`src/rtl/ygb2_scheduler_pkg.sv`:
```
// Shared constants for the YGB2 complex-MAC scheduler: defaults, Q-format and FSM encoding.
package ygb2_scheduler_pkg;

  localparam int unsigned DefDw      = 16;
  localparam int unsigned Fb         = 8;
  localparam int unsigned DefPipeLat = 2;
  localparam int unsigned DefRows    = 2;
  localparam int unsigned DefCols    = 2;

  typedef logic [1:0] state_t;

  localparam state_t StIdle  = 2'd0;
  localparam state_t StIssue = 2'd1;
  localparam state_t StDrain = 2'd2;
  localparam state_t StOut   = 2'd3;

  function automatic int unsigned addr_width(input int unsigned rows, input int unsigned cols);
    int unsigned m;
    m = (rows > cols) ? rows : cols;
    return (m > 2) ? $clog2(m) : 1;
  endfunction

endpackage

```
`src/rtl/ygb2_scheduler_if.sv`:
```
// Control, datapath and result-stream signals between the scheduler and its environment.
interface ygb2_scheduler_if #(
  parameter int unsigned AW = 1,
  parameter int unsigned DW = 16
) ();

  logic          start;
  logic          abort;
  logic          busy;
  logic          done;
  logic [AW-1:0] row_addr;
  logic [AW-1:0] col_addr;
  logic          dp_issue;
  logic [DW-1:0] dp_result;
  logic          res_valid;
  logic          res_ready;
  logic [DW-1:0] res_data;
  logic [AW-1:0] res_row;
  logic [AW-1:0] res_col;

  modport master (
    input  start, abort, dp_result, res_ready,
    output busy, done, row_addr, col_addr, dp_issue, res_valid, res_data, res_row, res_col
  );

  modport slave (
    output start, abort, dp_result, res_ready,
    input  busy, done, row_addr, col_addr, dp_issue, res_valid, res_data, res_row, res_col
  );

endinterface

```
`src/rtl/ygb2_scheduler_res_fifo.sv`:
```
// Result FIFO with a registered head slot; push and pop in the same cycle are both honoured.
module ygb2_scheduler_res_fifo #(
  parameter int unsigned W     = 18,
  parameter int unsigned DEPTH = 4
) (
  input  logic         clk,
  input  logic         rst,
  input  logic         flush,
  input  logic         push,
  input  logic [W-1:0] push_data,
  input  logic         pop,
  output logic         out_valid,
  output logic [W-1:0] out_data
);

  localparam int unsigned PW = (DEPTH > 1) ? $clog2(DEPTH) : 1;
  localparam int unsigned CW = $clog2(DEPTH + 1);

  logic [W-1:0]  mem_q [DEPTH];
  logic [PW-1:0] wr_ptr_q, rd_ptr_q;
  logic [CW-1:0] cnt_q;
  logic          out_valid_q;
  logic [W-1:0]  out_data_q;
  logic          slot_free, mem_empty, load_mem, bypass, mem_wr;

  function automatic logic [PW-1:0] ptr_inc(input logic [PW-1:0] p);
    return (p == PW'(DEPTH - 1)) ? '0 : p + 1'b1;
  endfunction

  // Head slot refills from storage first; an incoming word bypasses storage only when it is empty.
  always_comb begin
    slot_free = !out_valid_q || pop;
    mem_empty = (cnt_q == '0);
    load_mem  = slot_free && !mem_empty;
    bypass    = slot_free && mem_empty && push;
    mem_wr    = push && !bypass;
  end

  always_ff @(posedge clk or posedge rst) begin
    if (rst) begin
      wr_ptr_q    <= '0;
      rd_ptr_q    <= '0;
      cnt_q       <= '0;
      out_valid_q <= 1'b0;
      out_data_q  <= '0;
    end else if (flush) begin
      wr_ptr_q    <= '0;
      rd_ptr_q    <= '0;
      cnt_q       <= '0;
      out_valid_q <= 1'b0;
    end else begin
      if (mem_wr) wr_ptr_q <= ptr_inc(wr_ptr_q);
      if (load_mem) rd_ptr_q <= ptr_inc(rd_ptr_q);
      if (mem_wr && !load_mem) begin
        cnt_q <= cnt_q + 1'b1;
      end else if (!mem_wr && load_mem) begin
        cnt_q <= cnt_q - 1'b1;
      end
      if (load_mem) begin
        out_valid_q <= 1'b1;
        out_data_q  <= mem_q[rd_ptr_q];
      end else if (bypass) begin
        out_valid_q <= 1'b1;
        out_data_q  <= push_data;
      end else if (pop) begin
        out_valid_q <= 1'b0;
      end
    end
  end

  always_ff @(posedge clk) begin
    if (mem_wr) mem_q[wr_ptr_q] <= push_data;
  end

  assign out_valid = out_valid_q;
  assign out_data  = out_data_q;

endmodule

```
`src/rtl/ygb2_scheduler.sv`:
```
// Sweeps one frame of (row, col) pairs into the complex-MAC datapath, tracks its latency with a
// tag pipe and streams the captured results out over valid/ready.
module ygb2_scheduler
  import ygb2_scheduler_pkg::*;
#(
  parameter int unsigned ROWS     = DefRows,
  parameter int unsigned COLS     = DefCols,
  parameter int unsigned AW       = addr_width(ROWS, COLS),
  parameter int unsigned DW       = DefDw,
  parameter int unsigned PIPE_LAT = DefPipeLat
) (
  input logic              clk,
  input logic              rst,
  ygb2_scheduler_if.master bus
);

  localparam int unsigned N   = ROWS * COLS;
  localparam int unsigned FW  = DW + 2 * AW;
  localparam int unsigned NCW = $clog2(N + 1);

  state_t        state_q, state_d;
  logic [AW-1:0] row_q, row_d, col_q, col_d;
  logic          done_q, done_d;
  logic [NCW-1:0] pop_cnt_q;

  logic [PIPE_LAT-1:0] tag_v_q, tag_v_d;
  logic [AW-1:0]       tag_row_q [PIPE_LAT];
  logic [AW-1:0]       tag_col_q [PIPE_LAT];

  logic          issue, last_pair, handshake, last_pop;
  logic [FW-1:0] push_data, fifo_out;

  assign issue     = (state_q == StIssue);
  assign last_pair = (row_q == AW'(ROWS - 1)) && (col_q == AW'(COLS - 1));
  assign handshake = bus.res_valid && bus.res_ready;
  assign last_pop  = handshake && (pop_cnt_q == NCW'(N - 1));

  always_comb begin
    tag_v_d[0] = issue;
    for (int k = 1; k < PIPE_LAT; k++) begin
      tag_v_d[k] = tag_v_q[k-1];
    end
  end

  always_comb begin
    state_d = state_q;
    row_d   = row_q;
    col_d   = col_q;
    done_d  = 1'b0;
    if (bus.abort) begin
      state_d = StIdle;
    end else begin
      case (state_q)
        StIdle: begin
          if (bus.start) begin
            state_d = StIssue;
            row_d   = '0;
            col_d   = '0;
          end
        end
        StIssue: begin
          if (last_pair) begin
            state_d = StDrain;
          end else if (col_q == AW'(COLS - 1)) begin
            col_d = '0;
            row_d = row_q + 1'b1;
          end else begin
            col_d = col_q + 1'b1;
          end
        end
        // Leave DRAIN on the edge that captures the final in-flight result.
        StDrain: if (tag_v_d == '0) state_d = StOut;
        StOut: begin
          if (last_pop) begin
            state_d = StIdle;
            done_d  = 1'b1;
          end
        end
        default: state_d = StIdle;
      endcase
    end
  end

  always_ff @(posedge clk or posedge rst) begin
    if (rst) begin
      state_q   <= StIdle;
      row_q     <= '0;
      col_q     <= '0;
      done_q    <= 1'b0;
      pop_cnt_q <= '0;
    end else begin
      state_q <= state_d;
      row_q   <= row_d;
      col_q   <= col_d;
      done_q  <= done_d;
      if (bus.abort || state_q == StIdle) begin
        pop_cnt_q <= '0;
      end else if (handshake) begin
        pop_cnt_q <= pop_cnt_q + 1'b1;
      end
    end
  end

  always_ff @(posedge clk or posedge rst) begin
    if (rst) begin
      tag_v_q <= '0;
      for (int k = 0; k < PIPE_LAT; k++) begin
        tag_row_q[k] <= '0;
        tag_col_q[k] <= '0;
      end
    end else begin
      tag_v_q      <= bus.abort ? '0 : tag_v_d;
      tag_row_q[0] <= row_q;
      tag_col_q[0] <= col_q;
      for (int k = 1; k < PIPE_LAT; k++) begin
        tag_row_q[k] <= tag_row_q[k-1];
        tag_col_q[k] <= tag_col_q[k-1];
      end
    end
  end

  assign push_data = {tag_row_q[PIPE_LAT-1], tag_col_q[PIPE_LAT-1], bus.dp_result};

  ygb2_scheduler_res_fifo #(
    .W     (FW),
    .DEPTH (N)
  ) u_res_fifo (
    .clk       (clk),
    .rst       (rst),
    .flush     (bus.abort),
    .push      (tag_v_q[PIPE_LAT-1]),
    .push_data (push_data),
    .pop       (handshake),
    .out_valid (bus.res_valid),
    .out_data  (fifo_out)
  );

  assign bus.busy     = (state_q != StIdle);
  assign bus.done     = done_q;
  assign bus.dp_issue = issue;
  assign bus.row_addr = row_q;
  assign bus.col_addr = col_q;
  assign {bus.res_row, bus.res_col, bus.res_data} = fifo_out;

endmodule
```
`src/flat_wrapper.sv`:
```
// flat-port wrapper written by rule: the top's interface ports become plain ports
module ygb2_scheduler_flat import ygb2_scheduler_pkg::*;
#(
  parameter int unsigned ROWS     = DefRows,
  parameter int unsigned COLS     = DefCols,
  parameter int unsigned AW       = addr_width(ROWS, COLS),
  parameter int unsigned DW       = DefDw,
  parameter int unsigned PIPE_LAT = DefPipeLat
)
  (clk, rst, bus_start, bus_abort, bus_dp_result, bus_res_ready, bus_busy, bus_done, bus_row_addr, bus_col_addr, bus_dp_issue, bus_res_valid, bus_res_data, bus_res_row, bus_res_col);
  ygb2_scheduler_if #(.AW(AW), .DW(DW)) bus_i ();
  input logic clk;
  input logic rst;
  input wire logic [$bits(bus_i.start)-1:0] bus_start;
  input wire logic [$bits(bus_i.abort)-1:0] bus_abort;
  input wire logic [$bits(bus_i.dp_result)-1:0] bus_dp_result;
  input wire logic [$bits(bus_i.res_ready)-1:0] bus_res_ready;
  output wire logic [$bits(bus_i.busy)-1:0] bus_busy;
  output wire logic [$bits(bus_i.done)-1:0] bus_done;
  output wire logic [$bits(bus_i.row_addr)-1:0] bus_row_addr;
  output wire logic [$bits(bus_i.col_addr)-1:0] bus_col_addr;
  output wire logic [$bits(bus_i.dp_issue)-1:0] bus_dp_issue;
  output wire logic [$bits(bus_i.res_valid)-1:0] bus_res_valid;
  output wire logic [$bits(bus_i.res_data)-1:0] bus_res_data;
  output wire logic [$bits(bus_i.res_row)-1:0] bus_res_row;
  output wire logic [$bits(bus_i.res_col)-1:0] bus_res_col;
  assign bus_i.start = bus_start;
  assign bus_i.abort = bus_abort;
  assign bus_i.dp_result = bus_dp_result;
  assign bus_i.res_ready = bus_res_ready;
  assign bus_busy = bus_i.busy;
  assign bus_done = bus_i.done;
  assign bus_row_addr = bus_i.row_addr;
  assign bus_col_addr = bus_i.col_addr;
  assign bus_dp_issue = bus_i.dp_issue;
  assign bus_res_valid = bus_i.res_valid;
  assign bus_res_data = bus_i.res_data;
  assign bus_res_row = bus_i.res_row;
  assign bus_res_col = bus_i.res_col;
  ygb2_scheduler #(.ROWS(ROWS), .COLS(COLS), .AW(AW), .DW(DW), .PIPE_LAT(PIPE_LAT)) u_core (.clk(clk), .rst(rst), .bus(bus_i));
endmodule
```
`config.mk`:
```
export PLATFORM = asap7
export DESIGN_NAME = ygb2_scheduler_flat
export DESIGN_NICKNAME = d
export VERILOG_FILES = /design/src/rtl/ygb2_scheduler_pkg.sv /design/src/rtl/ygb2_scheduler_if.sv /design/src/rtl/ygb2_scheduler_res_fifo.sv /design/src/rtl/ygb2_scheduler.sv /design/src/flat_wrapper.sv
export SDC_FILE = /design/constraint.sdc
export NUM_CORES = 1
export LEC_CHECK = 0
export ABC_CLOCK_PERIOD_IN_PS = 570
export BUFFER_PORTS_ARGS = -buffer_cell BUFx2_ASAP7_75t_R
export CAP_MARGIN = 30
export CORE_ASPECT_RATIO = 0.8
export CORE_MARGIN = 1
export CORE_UTILIZATION = 46
export CORNER = TC
export CTS_CLUSTER_SIZE = 40
export DETAILED_ROUTE_END_ITERATION = 16
export GPL_TIMING_DRIVEN = 1
export PLACE_DENSITY = 0.75
export SYNTH_ARGS = -nofsm -noshare
export SYNTH_HDL_FRONTEND = slang
export SYNTH_SLANG_ARGS = --single-unit
export TNS_END_PERCENT = 100
```
`constraint.sdc`:
```
# times in ps, capacitances in fF
create_clock -name clk -period 570 [get_ports clk]
set_input_delay 28.5 -clock clk [delete_from_list [all_inputs] [get_ports clk]]
set_output_delay 28.5 -clock clk [all_outputs]
set_load 1 [all_outputs]
```
Yosys cells after proc, flatten, opt, wreduce, memory -nomap -nowiden
Memory sizes are Yosys's and may differ from the RTL's.
Index checks and enable logic that the tools add are counted.
{"block": "op_classes", "reduce_logical": 31, "muxes": 36, "bitwise": 1, "add_sub_neg": 7, "n_lt_le_gt_ge": 0, "eq_ne": 13, "multipliers": 0, "n_shift": 0, "div": 0}
{"cell": "$mux 18", "count": 2}
{"cell": "$mux 2", "count": 12}
{"cell": "$mux 3", "count": 5}
{"cell": "$mux 1", "count": 14}
{"cell": "$reduce_bool 2->1", "count": 6}
{"cell": "$logic_and 1x1->1", "count": 9}
{"cell": "$ne 3x2->1 const B", "count": 3}
{"cell": "$eq 2x2->1 const B", "count": 4}
{"cell": "$pmux 2 s4", "count": 1}
{"cell": "$reduce_and 4->1", "count": 2}
{"cell": "$add 3x1->3 const B", "count": 2}
{"cell": "$logic_not 1->1", "count": 5}
{"cell": "$reduce_and 5->1", "count": 1}
{"cell": "$add 2x1->2 const B", "count": 2}
{"cell": "$logic_not 2->1", "count": 2}
{"cell": "$ne 2x2->1 const B", "count": 2}
{"cell": "$pmux 1 s2", "count": 2}
{"cell": "$reduce_bool 4->1", "count": 1}
{"cell": "$eq 3x2->1 const B", "count": 1}
{"cell": "$logic_not 3->1", "count": 1}
{"cell": "$ne 3x3->1 const B", "count": 1}
{"cell": "$reduce_bool 3->1", "count": 1}
{"cell": "$sub 3x1->3 const B", "count": 1}
{"cell": "$add 1x1->1 const B", "count": 2}
{"cell": "other kinds (5)", "count": 6}
{"block": "totals", "output_inout_bits": 24, "inputBits": 21, "regBits": 40, "wordCells": 104, "n_memories": 1, "ramBits": 72, "latch_bits": 0, "romBits": 0}
{"memory": "u_core.u_res_fifo.mem_q", "depth": 4, "word_bits": 18, "rd": 1, "rd_clocked_by_memory_dff": 0, "wr": 1, "line_no": "ygb2_scheduler_res_fifo.sv:19", "rtl": "logic [W-1:0] mem_q [DEPTH];"}

Depth between registers and ports, before layout
Gate-level depths: netlist of run 1.
{"block": "depth", "ltp_word": 11, "depth_mapped": 8, "depth_no_buf": 5}

By module
A second synthesis of run 1 with hierarchy kept.
{"block": "unflattened", "hier_cells": 615, "hier_area_um2": 79.038}
{"module": "ygb2_scheduler_res_fifo", "seq_area_each_um2": 30.851, "n_inst": 1, "cells_each": 551, "area_each_um2": 69.517}
{"module": "ygb2_scheduler", "seq_area_each_um2": 5.307, "n_inst": 1, "cells_each": 64, "area_each_um2": 9.521}

Least setup slack after synthesis of run 1
No wires, ideal clock.
{"block": "synth_path", "kind": "register to register", "startpoint": "register u_core.tag_v_q[1]", "endpoint": "register u_core.u_res_fifo.cnt_q[2]", "setup_slack_ps": 282.9, "n_path_buf": 2, "setup_time_ps": 26.6, "synth_period_minus_slack_ps": 287.1, "arrival_time_ps": 260.6, "stages_incl_launch_ff": 8, "required_time_ps": 543.4, "cell_sequence": "DFFASRHQNx1 > BUFx3 > OR3x1 > BUFx2 > FAx1 > XNOR2x2 > OA211x2 > AOI21x1"}
{"block": "synth_via", "elab_chain_len": 6, "word_cells_on_any_way": 9, "cone_classes": "mux (2); reduce/logical (7)"}
{"item": "start, declared", "line_no": "ygb2_scheduler.sv:26", "rtl": "logic [PIPE_LAT-1:0] tag_v_q, tag_v_d;"}
{"item": "start signal, assigned", "line_no": "ygb2_scheduler.sv:112", "rtl": "tag_v_q <= bus.abort ? '0 : tag_v_d;"}
{"item": "$logic_and 1x1->1", "line_no": "ygb2_scheduler_res_fifo.sv:35", "rtl": "bypass = slot_free && mem_empty && push;"}
{"item": "$logic_not 1->1", "line_no": "ygb2_scheduler_res_fifo.sv:36", "rtl": "mem_wr = push && !bypass;"}
{"item": "$logic_and 1x1->1 *", "line_no": "ygb2_scheduler_res_fifo.sv:36"}
{"item": "$logic_and 1x1->1 or $logic_not 1->1 (tied branches)", "line_no": "ygb2_scheduler_res_fifo.sv:54, ygb2_scheduler_res_fifo.sv:56"}
{"item": "$mux 3 or $logic_and 1x1->1 (tied branches)", "line_no": "ygb2_scheduler_res_fifo.sv:54, ygb2_scheduler_res_fifo.sv:56"}
{"item": "$mux 3 or $reduce_bool 3->1 (tied branches)"}
{"item": "end signal, assigned", "line_no": "ygb2_scheduler_res_fifo.sv:55", "rtl": "cnt_q <= cnt_q + 1'b1;"}
{"item": "end signal, assigned", "line_no": "ygb2_scheduler_res_fifo.sv:57", "rtl": "cnt_q <= cnt_q - 1'b1;"}
{"item": "end, declared", "line_no": "ygb2_scheduler_res_fifo.sv:21", "rtl": "logic [CW-1:0] cnt_q;"}
Mark *: on every way between the ends. The rest lies on a longest branch, timed or not.
A chain may end at the register's enable or synchronous reset.

Worst setup path in the final report of run 1
{"block": "layout_path", "startpoint": "register u_core.tag_v_q[1]", "endpoint": "register u_core.u_res_fifo.out_data_q[5], in the netlist u_core.u_res_fifo.out_data[5]"}
{"block": "layout_via", "elab_chain_len": 3}
{"item": "$logic_and 1x1->1", "line_no": "ygb2_scheduler_res_fifo.sv:35"}
{"item": "$reduce_bool 2->1 (no line)"}
{"item": "$reduce_and 2->1 (no line)"}
{"item": "end signal, assigned", "line_no": "ygb2_scheduler_res_fifo.sv:61", "rtl": "out_data_q <= mem_q[rd_ptr_q];"}
{"item": "end signal, assigned", "line_no": "ygb2_scheduler_res_fifo.sv:64", "rtl": "out_data_q <= push_data;"}
{"item": "end, declared", "line_no": "ygb2_scheduler_res_fifo.sv:23", "rtl": "logic [W-1:0] out_data_q;"}
Every way passes these cells.

==> results.py, run 1 <==
metrics = {
    "outcome": {
        "status": "finished clean",
    },
    "min_path": {
        "hold_path.class": "in -> reg",
        "worstHoldStart": "bus_abort",
        "whs_endpoint": "u_core.bus.done",
        "min_delay_path_depth": 4,
    },
    "sta": {
        "skew_ps": 6.07,
        "slew_viol_final": 0,
        "fin_crit_sh": 0.667,
        "rsz0062_at_grt": "false",
        "slew_headroom": 0.429,
        "final.setup.tns_ps": 0,
        "worstMarginPinSlew_ps": 183,
        "setup_viol": 0,
        "max_freq_mhz": 2630,
        "min_period_ps": 380,
        "finalHoldViolCount": 0,
    },
    "finish": {
        "layout-drive-gt1-share": 0.310,
        "final.fill_count": 870,
        "nNetsFinal": 718,
        "n_antenna_cell": 0,
        "mostFrequentLayoutCell": "NAND2x1",
        "final_cell_mix": "NAND2x1, BUFx2, INVx1",
        "area_growth_syn_to_layout_pct": 11.5,
    },
    "yosys": {
        "synth_cells": 593,
        "syn_area_um2": 78.9,
        "yosysSeqAreaShare": 0.458,
        "synth_cell_types": 34,
        "ys_ff_latch": 112,
        "synth_top_flop_cell": "DFFHQNx1",
        "async_flop_share": 0.357,
        "syn_avg_cell_area_um2": 0.133,
        "yosys_warnings": 1,
    },
    "floorplanning": {
        "dieArea_um2": 228,
        "initial_utilization": 0.466,
        "pin_count": 45,
        "rows": 43,
        "die_x_um": 16.6,
        "fp.dieH_um": 13.7,
        "core_region_area_um2": 169,
    },
    "worst_setup_path": {
        "path_delay_family": "simple AND/OR/NAND/NOR gates",
        "worst_r2r_path_depth": 5,
        "crit_slowest_cell": "DFFASRHQNx1",
        "cp_max_fo": 19,
        "r2r-end": "u_core.u_res_fifo.out_data[5]",
        "crit_top_cell": "OR3x1",
        "critPathArrivalTime_ps": 433,
        "cp-end-kind": "register",
        "cp_slowest_stage_delay_ps": 107,
        "crit_chain": "AND4x1, OR3x1, BUFx3, OR3x1, AND3x1",
        "critPathKind": "reg -> reg",
        "rrSetupSlack_ps": 190,
        "crit_required_ps": 623,
        "cp_num_buf_inv": 1,
        "rr_startpoint": "u_core.tag_v_q[1]",
        "start_kind": "register",
    },
    "detailed_routing": {
        "wl_per_cell_um": 1.75,
        "vias": 5268,
        "dr.pass1.iters": 3,
        "drtIter0Drc": 122,
        "drc": 0,
        "ant_nets": 0,
        "viasPerCell": 6.69,
        "wl_mm": 1.38,
    },
    "clock_tree": {
        "cts_buffers": 9,
        "clockRootBuffer": "BUFx4",
        "cts.clk_slew.worst_paths_ps": 33,
        "cts-htree-levels": 3,
        "cts_tree": "built",
        "insertion_delay_ps": 70,
        "clock_sinks": 112,
        "post-cts-setup-buffers": 0,
        "cts_buffer_depth": 2,
    },
    "job": {
        "drv_cap": 0,
    },
    "power_and_ir_drop": {
        "p_per_area_nw_per_um2": 10400,
        "p_leak_nw": 65.8,
        "peakVddDrop_uv": 3830,
        "power_w": 0.000912,
    },
    "global_route": {
        "grt_pass1_vias": 4827,
        "grt_max_degree": 51,
        "grt_pass1_wl_mm": 2.26,
        "grt_usage": 0.0742,
        "grt_overflow_total": 0,
    },
    "placement": {
        "globalplace.congestion": 0.539,
        "hpwl_um": 870,
        "io_buffers": 44,
    },
}
## worst min-delay path: stages
cell,delay [ps]
BUFx2,13
BUFx2,23
OR4x1,19
INVx1,7
## area by class of cell
type | count | area [um2] | share of cell area
clock inverter | 7 | 1.33 | 0.0151
clock buffer | 9 | 0.919 | 0.0104
multi-input combinational | 362 | 35.0 | 0.398
timing repair buffer | 93 | 6.84 | 0.0778
sequential | 112 | 36.2 | 0.411
inverter | 78 | 3.43 | 0.0390
tie | 40 | 1.75 | 0.0199
tap | 86 | 2.51 | 0.0285
## power by group
group          switching (W)  leakage [nW]  internal [W]
Combinational       0.000179          41.1      0.000213
Clock              0.0000840          2.00     0.0000371
Sequential         0.0000650          22.7      0.000333
## logic make-up after synthesis
| kind of cell | after synthesis | synth area share |
|---|---|---|
| and+or+nand+nor | 223 | 0.254 |
| buffers and inverters | 118 | 0.0972 |
| AOI/OAI and AO/OA | 133 | 0.177 |
| adders and majority gates | 1 | 0.00259 |
| DFF | 112 | 0.458 |
| xor gates and xnor gates | 5 | 0.0102 |
| other | 1 | 0.000555 |
## synth_stat cells (2+ instances only)
cell         count  area, um2
OR2x2            2      0.175
AND3x1          14       1.22
BUFx2           12      0.875
OR4x1            2      0.204
BUFx6f           9       1.31
OA21x2          42       4.29
DFFHQNx1        72       21.0
OA211x2         40       4.67
BUFx12f          2      0.525
BUFx4f           2      0.233
INVx1           78       3.41
NAND3x1          2      0.321
AND4x1           2      0.204
AO22x1           3      0.394
OAI21x1          3      0.350
AOI21x1          5      0.583
OR3x1           49       4.29
AO21x1          38       3.32
XNOR2x2          4      0.642
AND3x2           9      0.919
DFFASRHQNx1     40       15.2
NOR2x1          36       3.15
BUFx3           15       1.31
AND2x2           5      0.437
NAND2x1         98       8.57
## per-stage QoR
stage	std cells	utilization	instance area, um2	hold slack (ps)	setup slack (ps)
detailed placement	726	0.487	82.4	48.1	200
finish	787	0.519	87.9	1.59	190
floorplan	632	-	80.6	36.7	283
CTS	785	0.519	87.8	0.0203	194
global route	787	0.519	87.9	0.159	180
global placement	726	0.487	82.4	46.7	208
## registers in the layout (all words and copies together), names as in the netlist
name	cells
u_core.u_res_fifo.rd_ptr_q	2
u_core.u_res_fifo.out_valid	1
u_core.tag_row_q	1
u_core.u_res_fifo.out_data	18
u_core.tag_col_q	1
u_core.push_data	2
u_core.bus.col_addr	1
u_core.state_q	2
u_core.pop_cnt_q	3
u_core.u_res_fifo.cnt_q	3
u_core.tag_v_q	2
u_core.bus.row_addr	1
u_core.u_res_fifo.wr_ptr_q	2
u_core.u_res_fifo.mem_q	72
u_core.bus.done	1
## routing by layer
layer / global-route usage / wire (um) / share of wire
M2: 0.181 / 580 / 0.42
M5: 0.0168 / 28 / 0.020
M4: 0.0247 / 123 / 0.089
M7: 0 / 0 / 0
M3: 0.141 / 647 / 0.47
M6: 0 / 0 / 0
## timing repair
action / 4_1_cts / 5_1_grt
hold buffers: 43 / 2
setup endpoints to repair: 0 / 0
hold endpoints to repair: 98 / 6
gates resized for setup: 0 / 0
## worst max path at each step
| stage | startpoint | endpoint | slack, ps | cells after the start |
|---|---|---|---|---|
| 2_1_floorplan | u_core.tag_v_q[1] | u_core.u_res_fifo.cnt_q[2] | 283 | 7 |
| 3_3_place_gp | u_core.tag_v_q[1] | u_core.u_res_fifo.out_data[7] | 208 | 5 |
| 3_5_place_dp | u_core.tag_v_q[1] | u_core.u_res_fifo.out_data[7] | 200 | 5 |
| 4_1_cts | u_core.tag_v_q[1] | u_core.u_res_fifo.out_data[7] | 194 | 5 |
| 5_1_grt | u_core.tag_v_q[1] | u_core.u_res_fifo.out_data[5] | 180 | 5 |
| 6_report | u_core.tag_v_q[1] | u_core.u_res_fifo.out_data[5] | 190 | 5 |
Note: power is estimated with default switching activity, not from simulation.
==> run 2, diff against run 1 <==
Settings changed: ABC_CLOCK_PERIOD_IN_PS 570 to 340, PLACE_DENSITY 0.75 to 0.77.
Clock period 570 ps to 340 ps, I/O delays scaled along.
==> run 2 against run 1 <==
Compared with the run above:
- worst hold slack gained 4.2 ps
- fmax up 36%
- combinational power is 73% higher
- sequential cell count stayed put
- register-to-register slack got worse by 130 ps
- clock power increased by 96%
- sequential power up 65%
- non-clock buffer count grew 16
- wire length increased by 2.8%
- cell area increased by 1.8%
- power grew 72%
- first-iteration DRC count increased by 31%
- critical endpoint is now u_core.u_res_fifo.out_data[10]
- largest cell class unchanged
==> results.py, run 2 (synthesized netlist as in run 1, its figures left out) <==
metrics = {
    "outcome": {
        "status": "finished clean",
    },
    "detailed_routing": {
        "vias": 5372,
        "m4_length_um": 146,
        "ant_nets": 0,
        "drtIter0Drc": 160,
        "dr.pass1.iters": 3,
        "wl_m3_um": 699,
        "m2_length_um": 542,
        "wl_mm": 1.42,
        "wl_per_cell_um": 1.76,
        "drc": 0,
        "viasPerCell": 6.69,
    },
    "clock_tree": {
        "cts_buffer_depth": 2,
        "clock_sinks": 112,
        "cts_tree": "built",
        "post_cts_resized": 0,
        "cts.clk_slew.worst_paths_ps": 32,
        "clockRootBuffer": "BUFx4",
        "insertion_delay_ps": 69,
        "cts_buffers": 9,
        "cts-htree-levels": 3,
    },
    "job": {
        "drv_cap": 0,
    },
    "worst_setup_path": {
        "crit_required_ps": 393,
        "crit_slowest_cell": "DFFASRHQNx1",
        "crit_chain": "AND4x1, OR3x1, BUFx3, OR3x1, AND3x2",
        "cp_slowest_stage_delay_ps": 90,
        "path_delay_family": "simple AND/OR/NAND/NOR gates",
        "worst_r2r_path_depth": 5,
        "r2r-end": "u_core.u_res_fifo.out_data[10]",
        "rrSetupSlack_ps": 60,
        "cp_max_fo": 22,
        "cp-end-kind": "register",
        "crit_top_cell": "OR3x1",
        "critPathKind": "reg -> reg",
        "rr_startpoint": "u_core.tag_v_q[1]",
        "start_kind": "register",
        "critPathArrivalTime_ps": 333,
        "cp_num_buf_inv": 1,
    },
    "power_and_ir_drop": {
        "peakVddDrop_uv": 6800,
        "p_per_area_nw_per_um2": 17600,
        "p_leak_nw": 69.6,
    },
    "placement": {
        "dpl_cell_area_um2": 83.5,
        "hpwl_um": 895,
        "globalplace.congestion": 0.533,
        "io_buffers": 44,
        "dp_cells": 736,
    },
    "floorplanning": {
        "rows": 43,
        "core_region_area_um2": 169,
        "initial_utilization": 0.466,
        "dieArea_um2": 228,
        "pin_count": 45,
        "fp.dieH_um": 13.7,
        "die_x_um": 16.6,
    },
    "global_route": {
        "grt_pass1_wl_mm": 2.32,
        "grt_overflow_total": 0,
        "grt_usage": 0.0765,
        "grt_pass1_vias": 5100,
        "grt_max_degree": 41,
    },
    "finish": {
        "n_antenna_cell": 0,
        "final_cell_mix": "NAND2x1, BUFx2, INVx1",
        "layout-drive-gt1-share": 0.325,
        "mostFrequentLayoutCell": "NAND2x1",
        "stdcell_area_um2": 89.5,
        "largest_reg_flops": 72,
        "area_growth_syn_to_layout_pct": 13.5,
        "nNetsFinal": 734,
        "top_register": "u_core.u_res_fifo.mem_q",
        "final_cell_count_no_fill": 803,
    },
    "min_path": {
        "min_delay_path_depth": 4,
        "whs_endpoint": "u_core.u_res_fifo.out_data[13]",
        "worstHoldStart": "bus_dp_result[13]",
        "hold_path.class": "in -> reg",
    },
    "sta": {
        "rsz0062_at_grt": "false",
        "worstMarginPinSlew_ps": 194,
        "max_freq_mhz": 3570,
        "skew_ps": 5.08,
        "finalHoldViolCount": 0,
        "setup_viol": 0,
        "slew_headroom": 0.395,
        "min_period_ps": 280,
        "fin_crit_sh": 0.824,
        "final.setup.tns_ps": 0,
        "slew_viol_final": 0,
    },
}
## run 2: cell types whose count changed in the layout (fill, tap and decap cells not counted), moves of 2 or more
cell	before	now
BUFx6f	0	4
INVx3	2	0
BUFx3	4	10
BUFx2	89	96
## run 2: cell type report
type	instances	area, um2
fillers	810	79.8
well taps	86	2.51
repair buffers	109	8.38
flip-flops and latches	112	36.2
multi-input cells	362	35.0
inverters	78	3.43
clock inverters	3	0.539
tie cells	40	1.75
clock buffers	13	1.75
## run 2: power breakdown
part | internal, W | switching, W
Combinational | 0.000364 | 0.000314
Sequential | 0.000558 | 0.0000983
Clock | 0.000104 | 0.000133
## run 2: stage by stage
step | utilization | hold slack, ps | setup slack (ps) | total power [W]
4_1_cts | 0.525 | 0.285 | 61.2 | 0.00158
2_1_floorplan | - | 25.2 | 52.9 | 0.00125
3_3_place_gp | 0.493 | 46.6 | 60.3 | 0.00133
6_report | 0.529 | 5.78 | 59.9 | 0.00157
5_1_grt | 0.529 | 0.445 | 54.4 | 0.00163
3_5_place_dp | 0.493 | 47.7 | 56.7 | 0.00134
## run 2: worst max-delay path by stage
stage | start | endpoint | cells after the start | slack (ps)
global placement | u_core.tag_v_q[1] | u_core.u_res_fifo.cnt_q[2] | 5 | 60
detailed placement | u_core.tag_v_q[1] | u_core.u_res_fifo.cnt_q[2] | 5 | 57
floorplan | u_core.tag_v_q[1] | u_core.u_res_fifo.cnt_q[2] | 7 | 53
global route | u_core.tag_v_q[1] | u_core.u_res_fifo.out_data[10] | 5 | 54
CTS | u_core.tag_v_q[1] | u_core.u_res_fifo.cnt_q[2] | 5 | 61
finish | u_core.tag_v_q[1] | u_core.u_res_fifo.out_data[10] | 5 | 60
## run 2: tightest hold or removal path, stage by stage
cell	delay (ps)
BUFx2	15
BUFx2	18
OR3x1	26
AND3x2	18
## run 2: timing repair
action | CTS | global route
hold buffers | 42 | 9
setup buffers | 0 | 0
hold endpoints to repair | 130 | 14
## run 2: metal layers
metal  up-vias  GRT usage  share of wire
M3         298      0.155           0.49
M7           -          0              0
M5           0     0.0173          0.020
M4          33     0.0269           0.10
M1        2123          -              -
M2        2918      0.173           0.38
M6           0          0              0
==> run 3, diff against run 2 <==
Settings changed: ABC_CLOCK_PERIOD_IN_PS 340 to 230.
Clock period 340 ps to 230 ps, I/O delays scaled along.
==> run 3 against run 2 <==
Compared with the run above:
- the run now ends with hold timing, setup timing unresolved
- cell area is 13% higher
- critical path type unchanged
- final cell count is 8.1% higher
- first-iteration DRC count down 7.5%
==> results.py, run 3 (synthesized netlist as in run 1, its figures left out) <==
metrics = {
    "clock_tree": {
        "clock_sinks": 112,
        "insertion_delay_ps": 70,
        "cts_tree": "built",
        "cts_buffer_depth": 2,
        "clockRootBuffer": "BUFx4",
        "cts.clk_slew.worst_paths_ps": 33,
        "cts_buffers": 9,
        "cts-htree-levels": 3,
    },
    "worst_setup_path": {
        "r2r-end": "u_core.u_res_fifo.mem_q[3][15]",
        "critPathArrivalTime_ps": 318,
        "start_kind": "register",
        "crit_required_ps": 289,
        "worst_r2r_path_depth": 6,
        "cp_max_fo": 15,
        "rrSetupSlack_ps": -29,
        "rr_startpoint": "u_core.tag_v_q[1]",
        "critPathKind": "reg -> reg",
        "cp-end-kind": "register",
    },
    "global_route": {
        "grt_max_degree": 41,
        "grt_usage": 0.0858,
        "grt_pass1_wl_mm": 2.57,
        "grt_pass1_vias": 5356,
        "grt_overflow_total": 0,
    },
    "detailed_routing": {
        "wl_per_cell_um": 1.87,
        "drc": 0,
        "drtIter0Drc": 148,
        "wl_mm": 1.63,
        "viasPerCell": 6.65,
        "ant_nets": 0,
        "dr.pass1.iters": 3,
        "vias": 5770,
    },
    "floorplanning": {
        "core_region_area_um2": 169,
        "rows": 43,
        "initial_utilization": 0.466,
        "fp.dieH_um": 13.7,
        "die_x_um": 16.6,
        "pin_count": 45,
        "dieArea_um2": 228,
    },
    "finish": {
        "final_cell_mix": "BUFx2, INVx1, DFFHQNx1",
        "area_growth_syn_to_layout_pct": 28.3,
        "largest_reg_flops": 72,
        "nNetsFinal": 799,
        "mostFrequentLayoutCell": "BUFx2",
        "top_register": "u_core.u_res_fifo.mem_q",
        "layout-drive-gt1-share": 0.463,
        "n_antenna_cell": 0,
    },
    "job": {
        "drv_cap": 0,
    },
    "placement": {
        "globalplace.congestion": 0.549,
        "pre_cts_ws_ps": -29.4,
        "hpwl_um": 945,
        "io_buffers": 44,
    },
    "sta": {
        "fin_crit_sh": 1.13,
        "min_period_ps": 259,
        "fin_ws_ps": -29.3,
        "setup_viol": 98,
        "whs_ps": -1.60,
        "max_freq_mhz": 3860,
        "slew_viol_final": 0,
        "worstMarginPinSlew_ps": 197,
        "finalHoldViolCount": 2,
        "slew_headroom": 0.385,
        "rsz0062_at_grt": "true",
        "final.setup.tns_ps": -1965,
        "skew_ps": 7.05,
    },
    "outcome": {
        "status": "complete, but fails checks",
        "violations": "hold timing, setup timing",
    },
    "power_and_ir_drop": {
        "peakVddDrop_uv": 11000,
        "p_per_area_nw_per_um2": 25700,
        "p_leak_nw": 91.0,
    },
    "min_path": {
        "hold_path.class": "in -> async",
    },
}
[run 3: stage by stage]
| step | util | hold slack (ps) | instance area (um2) | total power (W) | std cells |
|---|---|---|---|---|---|
| 6_report | 0.598 | -1.60 | 101 | 0.00260 | 868 |
| 5_1_grt | 0.598 | 0.373 | 101 | 0.00268 | 868 |
| 4_1_cts | 0.587 | 0.252 | 99.3 | 0.00253 | 858 |
| 3_5_place_dp | 0.523 | 42.5 | 88.5 | 0.00209 | 759 |
| 3_3_place_gp | 0.523 | 41.6 | 88.5 | 0.00208 | 759 |
| 2_1_floorplan | - | 19.7 | 84.4 | 0.00192 | 632 |
[run 3: report_power, final]
| group | switching [W] | internal [W] | total [W] |
|---|---|---|---|
| clock | 0.000206 | 0.0000996 | 0.000305 |
| sequential | 0.000166 | 0.000826 | 0.000992 |
| combinational | 0.000551 | 0.000751 | 0.00130 |
| total | 0.000923 | 0.00168 | 0.00260 |
[run 3: layer usage]
layer,share of wire,global-route usage,wire (um)
M2,0.36,0.192,591
M3,0.52,0.182,841
M5,0.015,0.0157,25
M7,0,0,0
M6,0,0,0
M4,0.10,0.0264,167
[run 3: cell type report]
class,instances,area [um2]
tie cells,40,1.75
flip-flops and latches,112,36.2
inverters,78,3.46
multi-input cells,365,39.2
clock inverters,5,0.991
fillers,738,68.1
repair buffers,171,16.0
well taps,86,2.51
clock buffers,11,1.11
[run 3: repair_timing]
item	in CTS	in global routing
cloned	8	4
setup endpoints to repair	99	103
endpoints found under the hold margin	130	0
hold buffers	55	0
gates resized for setup	36	23
pin swaps	13	21
setup buffers	20	8
[run 3: how the worst max path moves through the flow]
stage                                start                        endpoint  slack, ps  cells past startpoint
3_5_place_dp   u_core.u_res_fifo.out_valid  u_core.u_res_fifo.mem_q[3][14]        -29                      6
4_1_cts        u_core.u_res_fifo.out_valid  u_core.u_res_fifo.mem_q[0][12]        -26                      6
3_3_place_gp    u_core.u_res_fifo.cnt_q[1]  u_core.u_res_fifo.out_data[12]        -26                      5
5_1_grt                  u_core.tag_v_q[1]  u_core.u_res_fifo.mem_q[3][15]        -34                      6
2_1_floorplan            u_core.tag_v_q[1]      u_core.u_res_fifo.cnt_q[2]        -55                      7
6_report                 u_core.tag_v_q[1]  u_core.u_res_fifo.mem_q[3][15]        -29                      6
[run 3: worst max-delay path, stage by stage (launching register included)]
cell	delay, ps
DFFASRHQNx1	74
BUFx3	33
OR3x1	31
AO21x2	38
BUFx12f	28
NAND2x1	15
OA21x2	23
